File: src/rtl/fetch_stage.sv
// Instruction-fetch stage: PC, imem request/ack handshake, one-entry INST register.
// Handles decoder stall and branch redirect, discarding words from killed fetches.
module fetch_stage #(
    parameter int              PC_W     = 8,
    parameter logic [PC_W-1:0] RESET_PC = '0
) (
    input  logic            clk,
    input  logic            rst,
    output logic            imem_req,
    output logic [PC_W-1:0] imem_addr,
    input  logic            imem_ack,
    input  logic [15:0]     imem_rdata,
    input  logic            stall,
    input  logic            br_taken,
    input  logic [PC_W-1:0] br_target,
    output logic [15:0]     INST,
    output logic            inst_valid,
    output logic [PC_W-1:0] inst_pc
);

    typedef enum logic [1:0] {
        IDLE  = 2'd0,
        FETCH = 2'd1,
        DRAIN = 2'd2,
        VALID = 2'd3
    } state_t;

    localparam logic [PC_W-1:0] PC_ONE = {{(PC_W-1){1'b0}}, 1'b1};

    state_t          state;
    logic [PC_W-1:0] pc;

    // Fetch FSM; imem_req and inst_valid are registered alongside the state
    // so they track FETCH/DRAIN and VALID exactly.
    always_ff @(posedge clk or posedge rst) begin
        if (rst) begin
            state      <= IDLE;
            pc         <= RESET_PC;
            imem_addr  <= RESET_PC;
            imem_req   <= 1'b0;
            INST       <= 16'h0000;
            inst_valid <= 1'b0;
            inst_pc    <= '0;
        end else begin
            unique case (state)
                IDLE: begin
                    state    <= FETCH;
                    imem_req <= 1'b1;
                    if (br_taken) begin
                        pc        <= br_target;
                        imem_addr <= br_target;
                    end else begin
                        imem_addr <= pc;
                    end
                end
                FETCH: begin
                    if (imem_ack && !br_taken) begin
                        INST       <= imem_rdata;
                        inst_pc    <= imem_addr;
                        pc         <= imem_addr + PC_ONE;
                        inst_valid <= 1'b1;
                        imem_req   <= 1'b0;
                        state      <= VALID;
                    end else if (imem_ack) begin
                        // word belongs to the killed path; restart at target
                        pc        <= br_target;
                        imem_addr <= br_target;
                    end else if (br_taken) begin
                        // address must stay stable until the old fetch acks
                        pc    <= br_target;
                        state <= DRAIN;
                    end
                end
                DRAIN: begin
                    if (imem_ack) begin
                        state <= FETCH;
                        if (br_taken) begin
                            pc        <= br_target;
                            imem_addr <= br_target;
                        end else begin
                            imem_addr <= pc;
                        end
                    end else if (br_taken) begin
                        pc <= br_target;
                    end
                end
                VALID: begin
                    if (br_taken) begin
                        inst_valid <= 1'b0;
                        pc         <= br_target;
                        imem_addr  <= br_target;
                        imem_req   <= 1'b1;
                        state      <= FETCH;
                    end else if (!stall) begin
                        inst_valid <= 1'b0;
                        imem_addr  <= pc;
                        imem_req   <= 1'b1;
                        state      <= FETCH;
                    end
                end
                default: state <= IDLE;
            endcase
        end
    end

endmodule

File: config.mk
export PLATFORM = asap7
export DESIGN_NAME = fetch_stage
export DESIGN_NICKNAME = d
export VERILOG_FILES = /design/src/rtl/fetch_stage.sv
export SDC_FILE = /design/constraint.sdc
export NUM_CORES = 1
export LEC_CHECK = 0
export ABC_AREA = 1
export BUFFER_PORTS_ARGS = -buffer_cell BUFx4_ASAP7_75t_R
export CORE_MARGIN = 1
export CORE_UTILIZATION = 55
export CORNER = BC
export CTS_CLUSTER_DIAMETER = 50
export DETAILED_ROUTE_END_ITERATION = 8
export PLACE_DENSITY = 0.81
export SYNTH_ARGS = -nofsm -noshare
export SYNTH_HDL_FRONTEND = slang
export SYNTH_SLANG_ARGS = --single-unit
File: constraint.sdc
# times in ps, capacitances in fF
create_clock -name clk -period 185 [get_ports clk]
set_clock_uncertainty 15 [all_clocks]
set_input_delay 37 -clock clk [delete_from_list [all_inputs] [get_ports clk]]
set_output_delay 37 -clock clk [all_outputs]
set_load 0.5 [all_outputs]
==> results of run 1 <==
flip-flops by register name, indices dropped and copies added (netlist names):
| name | count |
|---|---|
| inst_pc | 8 |
| INST | 16 |
| pc | 8 |
| imem_req | 1 |
| inst_valid | 1 |
| imem_addr | 8 |
| state | 2 |
critical path, stage by stage (launching register included):
cell                     delay [ps]
DFFASRHQNx1_ASAP7_75t_R          61
INVx2_ASAP7_75t_R                18
NOR2x2_ASAP7_75t_R               19
NAND2x1_ASAP7_75t_R              26
AOI21x1_ASAP7_75t_R              12
NAND3x1_ASAP7_75t_R              15
cells in the final DEF (no fill, tap or decap):
cell type,netlist,layout
NAND3x2_ASAP7_75t_R,1,1
INVx3_ASAP7_75t_R,0,1
NOR3x1_ASAP7_75t_R,2,2
NOR2x2_ASAP7_75t_R,2,2
NAND2x2_ASAP7_75t_R,5,5
XOR2x2_ASAP7_75t_R,2,2
BUFx6f_ASAP7_75t_R,2,4
AOI21x1_ASAP7_75t_R,7,7
BUFx4f_ASAP7_75t_R,2,1
OR2x2_ASAP7_75t_R,3,3
INVx1_ASAP7_75t_R,40,35
BUFx2_ASAP7_75t_R,2,30
NAND2x1_ASAP7_75t_R,25,25
BUFx12f_ASAP7_75t_R,0,1
AO21x2_ASAP7_75t_R,10,10
AOI22x1_ASAP7_75t_R,4,4
DFFASRHQNx1_ASAP7_75t_R,44,44
BUFx4_ASAP7_75t_R,0,62
TIEHIx1_ASAP7_75t_R,1,44
BUFx8_ASAP7_75t_R,0,1
BUFx3_ASAP7_75t_R,3,16
NAND3x1_ASAP7_75t_R,4,4
OAI21x1_ASAP7_75t_R,25,25
AO21x1_ASAP7_75t_R,22,22
INVx2_ASAP7_75t_R,6,10
OA21x2_ASAP7_75t_R,4,4
AND3x1_ASAP7_75t_R,2,2
AND2x2_ASAP7_75t_R,3,3
NOR2x1_ASAP7_75t_R,42,42
per-layer routing:
layer / part of all wire (%) / global-route usage (%) / vias to the layer above
M4: 13 / 3.102 / 28
M5: 3.3 / 2.435 / 0
M1: - / - / 1068
M3: 49 / 18.27 / 186
M6: 0 / 0 / 0
M7: 0 / 0 / -
M2: 35 / 19.26 / 1433
final cells by class:
type	instances	area share, %
inverter	46	4.343
multi-input combinational	163	33.41
timing repair buffer	107	20.58
sequential	44	33.12
tap	58	3.358
tie	44	3.822
clock buffer	8	1.361
cell families (layout without fill, tap and decap cells):
kind of cell	count (synthesis)	in the layout	synth area share, %
xor+xnor	2	2	0.8768
simple gates	89	89	24.15
buf+inv	55	161	8.290
other cells	1	44	0.1196
compound gates	72	72	20.96
flops	44	44	45.60
stage by stage:
step                      setup TNS (ps)  util (%)  cells
after global routing             -0.6394     79.40    470
final                                  0     79.40    470
after detailed placement               0     74.48    433
after CTS                              0     78.78    468
after global placement                 0     74.48    433
after floorplan                        0         -    306
power groups by stage:
stage          Clock, mW  Sequential, mW  Combinational (mW)
3_5_place_dp           0           0.729                1.11
6_report           0.185           0.713                1.17
2_1_floorplan          0           0.719               0.749
5_1_grt            0.195           0.722                1.23
3_3_place_gp           0           0.727                1.10
4_1_cts            0.188           0.708                1.16
how the worst max path moves through the flow:
stage                 start      endpoint  slack, ps  depth (start not counted)
3_5_place_dp       state[1]  imem_addr[7]          6                          6
5_1_grt            state[1]         pc[7]       -0.5                          5
4_1_cts        imem_addr[0]  imem_addr[0]       0.07                          3
2_1_floorplan      state[0]    inst_pc[3]         12                          7
3_3_place_gp       state[1]  imem_addr[7]          9                          6
6_report           state[1]         pc[7]          5                          5
repair_timing:
item                                   CTS  global route
hold buffers                            23             0
setup endpoints to repair                4            25
pin swaps                                0             5
setup buffers                            4             3
endpoints found under the hold margin   23             0
resized for setup                        1             8
==> parameters.txt, run 1 <==
Parameter                              Value

Synth
  Per-instance average area after synthesis    approximately 0.14 µm²
  Cells after Synth    approximately 260
  Leading register cell type out of synthesis    DFFASRHQNx1_ASAP7_75t_R
  Ranking of synthesized cells by instance count    DFFASRHQNx1_ASAP7_75t_R (44), NOR2x1_ASAP7_75t_R (42), INVx1_ASAP7_75t_R (40)
  Cell Area, Synth    approximately 37 µm²
  Most frequently used cell type in the post-synthesis netlist    DFFASRHQNx1_ASAP7_75t_R
  Post-synth cell types    25
  Cell type contributing the most total cell area after synthesis    DFFASRHQNx1_ASAP7_75t_R
  Fraction of post-synthesis cell area in the top cell type by area    45.60%
  Register area share after synthesis    a little under half
  Top post-synthesis cells by area    DFFASRHQNx1_ASAP7_75t_R (46%), NOR2x1_ASAP7_75t_R (10%), OAI21x1_ASAP7_75t_R (8.0%)
  Register bit count reported by yosys    44
  Async set or reset register ratio after synthesis    100.0%
  Synthesis warning total    1

Detailed routing
  Remaining routing DRC violations    0
  Vias post-DR    roughly 2,700
  Wirelength, routed    roughly 700 µm
  Wire length on M2    242 µm
  Drt pass-1 iters    2
  Routed wire per std cell    1.491 µm
  Routed wire length on M3    between 300 and 400 µm
  DRC violation total after the first TritonRoute iteration    23
  M4 wire length    89 µm
  DRT antenna net count    0
  Via density per instance    ~5.8

Hold path
  Worst hold path class    input pin to register
  Hold Crit Endpoint    INST[13]
  Min-delay src    imem_rdata[13]
  Number of instances on the worst hold path    3

Setup path
  Setup slack of the worst register-to-register path    5 ps
  Crit Path Class    register to register
  Critical R2R Launch    state[1]
  Crit start category    register
  Worst Path Required    197 ps
  Maximum fanout along the worst path    5
  Worst-case reg-to-reg path depth    5
  Endpoint class of the critical path    register
  Arrival time at the worst endpoint    ~190 ps
  Endpoint of the most critical register-to-register path    pc[7]

Clock network
  Clock latency on the worst-skew pair    around 40 ps
  Clock H-tree levels    2
  Max clock buf depth    2
  Clock slew at the register clock pins of the worst setup and hold paths    approximately 30 ps
  Sink Count    44
  TritonCTS Buffers    5
  CTS tree    built
  CTS Root Cell    BUFx2_ASAP7_75t_R

Global route
  Pin count of the biggest net entering global routing    45
  Overall global routing resource usage    8.821%
  Residual overflow from global routing    0
  Number of global-route vias before repair    2,621
  First-pass GRT wire length    1170 µm

Pwr
  Power Total    2.072 mW
  VDD IR max    approximately 0.0073 V
  Fraction of power consumed by sequential logic    34.4%
  P per Cell Area    41,150 nW/µm²
  Leakage power figure    around 25 nW
  Part of the total power dissipated in combinational logic    56.7%
  Sw Ratio    38.03%
  Internal    approximately 1.3 mW
  Power dissipated by switching net loads    0.7881 mW
  Power share of the clock group    between 8 and 9%

Final layout
  Fill cell total of the finished layout    304
  Fraction of layout cells with a size suffix above 1    37.86%
  Final layout net count    440
  Area taken by multi-input logic gates    16.83 µm²
  Finished layout cell area    50.36 µm²
  Storage element area    16.68 µm²
  Layout-stage area growth over the synthesis result    37.67%
  ANT cells    0

Placed design
  Gpl congestion    0.5314
  Final HPWL from detailed placement    roughly 540 µm
  Cell area after placement    47.24 µm²
  Worst slack after detailed placement    5.910 ps
  Number of buffers added on ports    62

STA
  Number of hold violations in the final report    0
  Finish-stage setup viols    0
  Maximum clock rate    5541 MHz
  Tightest Pin Transition    96.86 ps
  Hold slack    between 8 and 9 ps
  Final worst-path cycle share    97.56%
  Crit path setup slack, layout    approximately 4.5 ps
  Setup repair after global routing missed its margin    true
  Max transition margin    69.73%
  Post-layout min period    between 150 and 200 ps
  Final Max Tran Viols    0

Floorplan
  Area of the core    63.42 µm²
  Floorplan row count    29
  Die width    a little over 10 µm
  Number of top-level pins    between 60 and 70
  Die Outline Area    103.1 µm²
  DIE HEIGHT    slightly above 10 µm
  Starting density of the core    57.68%

Flow run
  Max-Cap Viols    0

Status
  Outcome    finished clean
(Power assumes the default switching activity.)
==> run 2, diff against run 1 <==
Settings changed: PLACE_DENSITY 0.81 to 0.88, RECOVER_POWER set to 100, SETUP_SLACK_MARGIN set to 20.0.
==> run 2 against run 1 <==
The run now ends with setup timing unresolved. Critical path depth increased by 1. Sequential power down 0.8%. Sequential share of layout area decreased by 3.8 points. Utilization increased by 10 points. Die area is the same.
==> parameters.txt, run 2 (synthesis results as in run 1) <==
Parameter                              Value

Floorplan
  DIE HEIGHT    10.16 µm
  Area of the core    63.42 µm²
  Die width    ~10 µm
  Floorplan row count    29
  Die Outline Area    around 100 µm²
  Number of top-level pins    63
  Starting density of the core    between 50% and 60%

Placed design
  Final HPWL from detailed placement    557.1 µm
  Number of buffers added on ports    62
  Worst slack after detailed placement    4.290 ps
  Number of cells in the design after placement    431
  Cell area after placement    47.06 µm²
  Gpl congestion    just over 0.5

Pwr
  Internal    around 1.6 mW
  VDD IR max    0.009848 V
  Fraction of power consumed by sequential logic    27.4%
  Power share of the clock group    8.0%
  Part of the total power dissipated in combinational logic    64.6%
  Power Total    around 2.6 mW
  Power dissipated by switching net loads    1.021 mW
  Leakage power figure    31.03 nW
  Sw Ratio    39.50%
  P per Cell Area    about 45,000 nW/µm²

STA
  Post-layout min period    185.2 ps
  Max transition margin    77.57%
  Final worst-path cycle share    100.1%
  Tightest Pin Transition    71.77 ps
  Finish-stage setup viols    2
  Crit path setup slack, layout    -0.2338 ps
  Number of hold violations in the final report    0
  Final Max Tran Viols    0
  Maximum clock rate    5399 MHz
  Setup repair after global routing missed its margin    true

Clock network
  TritonCTS Buffers    5
  Clock latency on the worst-skew pair    43 ps
  Sink Count    44
  CTS Root Cell    BUFx2_ASAP7_75t_R
  CTS tree    built
  Clock H-tree levels    2
  Max clock buf depth    2
  Clock slew at the register clock pins of the worst setup and hold paths    33 ps

Setup path
  Maximum fanout along the worst path    8
  Family with the most delay on the worst path    flip-flops
  Crit Path Class    register to register
  Endpoint class of the critical path    register
  Worst-case reg-to-reg path depth    6
  Stage delay of the slowest cell on the critical path    about 57 ps
  Endpoint of the most critical register-to-register path    inst_pc[3]
  Critical R2R Launch    state[0]
  Dominant cell type by count on the critical path    NOR2x2_ASAP7_75t_R
  Crit start category    register
  Setup slack of the worst register-to-register path    -0.2 ps
  Arrival time at the worst endpoint    198 ps
  Worst Path Required    198 ps
  Cell with the biggest individual delay on the critical path    DFFASRHQNx1_ASAP7_75t_R
  Crit-path cells    INVx4, NAND2x2, NOR2x2, BUFx6f, NOR2x2, AO21x2
  Number of buffer and inverter stages on the critical path    2

Detailed routing
  Routed wire per std cell    2.125 µm
  Via density per instance    6.354
  Vias post-DR    3,317
  DRT antenna net count    0
  DRC violation total after the first TritonRoute iteration    46
  Drt pass-1 iters    4
  Remaining routing DRC violations    0
  Wirelength, routed    approximately 1100 µm

Final layout
  ANT cells    0
  Final layout net count    492
  Finished layout cell area    56.83 µm²
  Layout-stage area growth over the synthesis result    55.36%
  Utilization after layout    89.61%
  Register containing the most flip-flops in the final layout    INST
  Max reg flops    16
  Highest-count cells in the layout ignoring fill and taps    BUFx3_ASAP7_75t_R (62), DFFASRHQNx1_ASAP7_75t_R (44), TIEHIx1_ASAP7_75t_R (44), INVx1_ASAP7_75t_R (32), BUFx2_ASAP7_75t_R (32)
  Fill cell total of the finished layout    192
  Fraction of layout cells with a size suffix above 1    48.92%
  Most common library cell in the layout ignoring fill and taps    BUFx3_ASAP7_75t_R
  Post-route non-filler standard cell count    roughly 520

Global route
  Number of global-route vias before repair    2,993
  Residual overflow from global routing    0
  Pin count of the biggest net entering global routing    24
  Overall global routing resource usage    11.25%
  First-pass GRT wire length    1456 µm

Status
  Failing checks    setup timing
  Outcome    finished, violations left

Hold path
  Number of instances on the worst hold path    3
  Hold Crit Endpoint    INST[6]
  Worst hold path class    input pin to register
  Min-delay src    imem_rdata[6]

Flow run
  Max-Cap Viols    0
[run 2: through the flow]
step           setup TNS, ps  hold WS, ps
2_1_floorplan              0        22.10
6_report             -0.2574        5.660
3_5_place_dp               0        23.89
3_3_place_gp               0        23.30
4_1_cts                    0        7.562
5_1_grt               -32.37        4.570
[run 2: worst max-delay path by stage]
stage | from | end | slack [ps] | cells after the start
floorplan | state[1] | pc[7] | 14 | 5
global placement | state[0] | imem_addr[5] | 7 | 6
detailed placement | state[0] | imem_addr[5] | 4 | 6
CTS | state[1] | imem_addr[5] | 9 | 6
global route | state[0] | inst_pc[5] | -5 | 6
finish | state[0] | inst_pc[3] | -0.2 | 6
[run 2: per-layer routing]
layer  GRT usage [%]  vias up  share of wire (%)  routed length, µm
M1                 -     1172                  -                  -
M2             23.22     1760                 29                320
M3             25.91      342                 53                589
M4             2.861       43                 14                156
M5             2.225        0                3.9                 43
M6                 0        0                  0                  0
M7                 0        -                  0                  0
[run 2: cell type report]
| cell class | count | area, µm² | area share (%) |
|---|---|---|---|
| Timing Repair Buffer | 158 | 15.51 | 27.30 |
| Tap cell | 58 | 1.691 | 2.976 |
| Clock buffer | 7 | 0.6707 | 1.180 |
| Sequential cell | 44 | 16.68 | 29.35 |
| Inverter | 46 | 2.304 | 4.053 |
| Multi-Input combinational cell | 164 | 17.98 | 31.63 |
| Tie cell | 44 | 1.925 | 3.386 |
| Clock inverter | 1 | 0.07290 | 0.1283 |
[run 2: power by group through the flow]
| stage | combinational [mW] | sequential [mW] | clock, mW |
|---|---|---|---|
| detailed placement | 1.11 | 0.732 | 0 |
| floorplan | 0.758 | 0.719 | 0 |
| finish | 1.67 | 0.707 | 0.207 |
| CTS | 1.49 | 0.692 | 0.202 |
| global placement | 1.09 | 0.729 | 0 |
| global route | 1.72 | 0.713 | 0.215 |
[run 2: worst min-delay path: cells and delay by family]
family	cells	cell delay, ps
buf+inv	2	27
compound gates	1	15
[run 2: what timing repair did]
item,in CTS,in global routing
gates cloned,0,4
setup buffers,46,9
hold endpoints to repair,33,0
resized for setup,41,35
pin swaps,7,15
endpoints found under the setup margin,75,77
hold buffers,24,0
==> run 3, diff against run 2 <==
Settings changed: PLACE_DENSITY 0.88 to 0.81.
==> run 3 against run 2 <==
The run still ends with setup timing unresolved. Cell area up 2.2%. Sequential share of layout area decreased by 0.62 points. Worst setup slack lost 0.60 ps. Maximum frequency shrank 0.33%. Wire length grew 12%. Critical endpoint is now imem_addr[0]. Largest cell class unchanged. Largest power group unchanged. Highest routed layer unchanged.
==> parameters.txt, run 3 (synthesis results as in run 1) <==
Parameter                              Value

Global route
  Pin count of the biggest net entering global routing    45
  Residual overflow from global routing    0
  Number of global-route vias before repair    3,165
  First-pass GRT wire length    roughly 1600 µm
  Overall global routing resource usage    12.34%

Detailed routing
  DRT antenna net count    0
  DRC violation total after the first TritonRoute iteration    60
  Remaining routing DRC violations    0
  Via density per instance    6.493
  Drt pass-1 iters    4
  Wirelength, routed    around 1200 µm
  Vias post-DR    between 3,000 and 4,000
  Routed wire per std cell    2.335 µm

Hold path
  Number of instances on the worst hold path    4
  Min-delay src    br_target[7]
  Worst hold path class    input pin to register
  Hold Crit Endpoint    imem_addr[7]

Clock network
  Sink Count    44
  Clock H-tree levels    2
  Max clock buf depth    2
  CTS Root Cell    BUFx2_ASAP7_75t_R
  CTS tree    built
  Clock slew at the register clock pins of the worst setup and hold paths    between 30 and 40 ps
  Clock latency on the worst-skew pair    between 40 and 50 ps
  TritonCTS Buffers    5

STA
  Maximum clock rate    between 5000 and 6000 MHz
  Final Max Tran Viols    0
  Tightest Pin Transition    153.2 ps
  Hold slack    4.746 ps
  Setup repair after global routing missed its margin    true
  Finish-stage setup viols    3
  Max transition margin    52.12%
  Post-layout min period    185.8 ps
  Fin Setup TNS    -1.339 ps
  Number of hold violations in the final report    0
  Crit path setup slack, layout    -0.8380 ps
  Final worst-path cycle share    100.5%

Setup path
  Maximum fanout along the worst path    2
  Worst-case reg-to-reg path depth    6
  Cell with the biggest individual delay on the critical path    DFFASRHQNx1_ASAP7_75t_R
  Critical R2R Launch    state[1]
  Setup slack of the worst register-to-register path    -0.3 ps
  Stage delay of the slowest cell on the critical path    52 ps
  Crit-path cells    BUFx3, INVx3, BUFx6f
  Endpoint of the most critical register-to-register path    inst_pc[5]
  Crit Path Class    register to output pin
  Crit start category    register
  Endpoint class of the critical path    output pin
  Arrival time at the worst endpoint    134 ps
  Worst Path Required    133 ps

Pwr
  VDD IR max    just over 0.009 V
  Leakage power figure    32.02 nW
  Power Total    2.674 mW
  P per Cell Area    roughly 46,000 nW/µm²

Final layout
  Highest-count cells in the layout ignoring fill and taps    BUFx3_ASAP7_75t_R (66), BUFx4_ASAP7_75t_R (57), DFFASRHQNx1_ASAP7_75t_R (44), TIEHIx1_ASAP7_75t_R (44), INVx1_ASAP7_75t_R (36)
  Utilization after layout    between 90 and 100%
  Final layout net count    between 500 and 600
  Register containing the most flip-flops in the final layout    INST
  Fraction of layout cells with a size suffix above 1    51.37%
  Max reg flops    16
  Most common library cell in the layout ignoring fill and taps    BUFx3_ASAP7_75t_R
  Finished layout cell area    58.06 µm²
  Layout-stage area growth over the synthesis result    58.71%
  ANT cells    0

Placed design
  Final HPWL from detailed placement    538.1 µm
  Cell area after placement    46.89 µm²
  Gpl congestion    0.5235
  Number of buffers added on ports    62

Flow run
  Max-Cap Viols    0

Floorplan
  Die width    ~10 µm
  Floorplan row count    29
  DIE HEIGHT    10.16 µm
  Die Outline Area    ~100 µm²
  Starting density of the core    57.68%
  Number of top-level pins    63
  Area of the core    63.42 µm²

Status
  Failing checks    setup timing
  Outcome    finished, violations left
run 3: layer usage:
metal / up-vias / wire, µm / GRT usage (%)
M2: 1851 / 345 / 24.80
M4: 38 / 171 / 3.304
M6: 0 / 0 / 0
M3: 367 / 689 / 28.51
M5: 0 / 34 / 2.897
M1: 1192 / - / -
M7: - / 0 / 0
run 3: final cells by class:
class	count	area, µm²
multi-input combinational	165	18.82
sequential	44	16.68
timing repair buffer	167	16.20
fill	205	5.365
inverter	46	2.231
tie	44	1.925
tap	58	1.691
clock buffer	5	0.3645
clock inverter	2	0.1458
run 3: how the worst max path moves through the flow:
stage | from | cells past startpoint | slack [ps] | to
3_5_place_dp | state[0] | 6 | 5 | state[0]
4_1_cts | state[0] | 6 | 7 | imem_addr[4]
2_1_floorplan | state[1] | 5 | 14 | pc[7]
6_report | imem_addr[0] | 3 | -0.8 | imem_addr[0]
5_1_grt | imem_addr[0] | 3 | -4 | imem_addr[0]
3_3_place_gp | state[0] | 6 | 6 | state[0]
run 3: power by group:
part / total, mW / switching (mW) / leakage [nW] / internal (mW)
Clock: 0.169 / 0.126 / 0.315 / 0.0432
Sequential: 0.706 / 0.120 / 5.07 / 0.586
Combinational: 1.80 / 0.820 / 26.6 / 0.979
Total: 2.67 / 1.07 / 32.0 / 1.61
run 3: stage by stage:
step	std cells	setup WS (ps)
5_1_grt	531	-3.710
6_report	531	-0.8380
4_1_cts	518	6.843
2_1_floorplan	306	14.08
3_5_place_dp	429	5.191
3_3_place_gp	429	6.252
run 3: timing repair:
action / 4_1_cts / 5_1_grt
setup buffers: 53 / 13
setup endpoints to repair: 75 / 78
endpoints found under the hold margin: 23 / 0
resized for setup: 63 / 35
hold buffers: 23 / 0
gates cloned: 6 / 0
pin swaps: 9 / 16
run 3: critical path: cells and delay by family (launching register included):
family	cells	cell delay, ps
buf+inv	3	38
flops	1	52
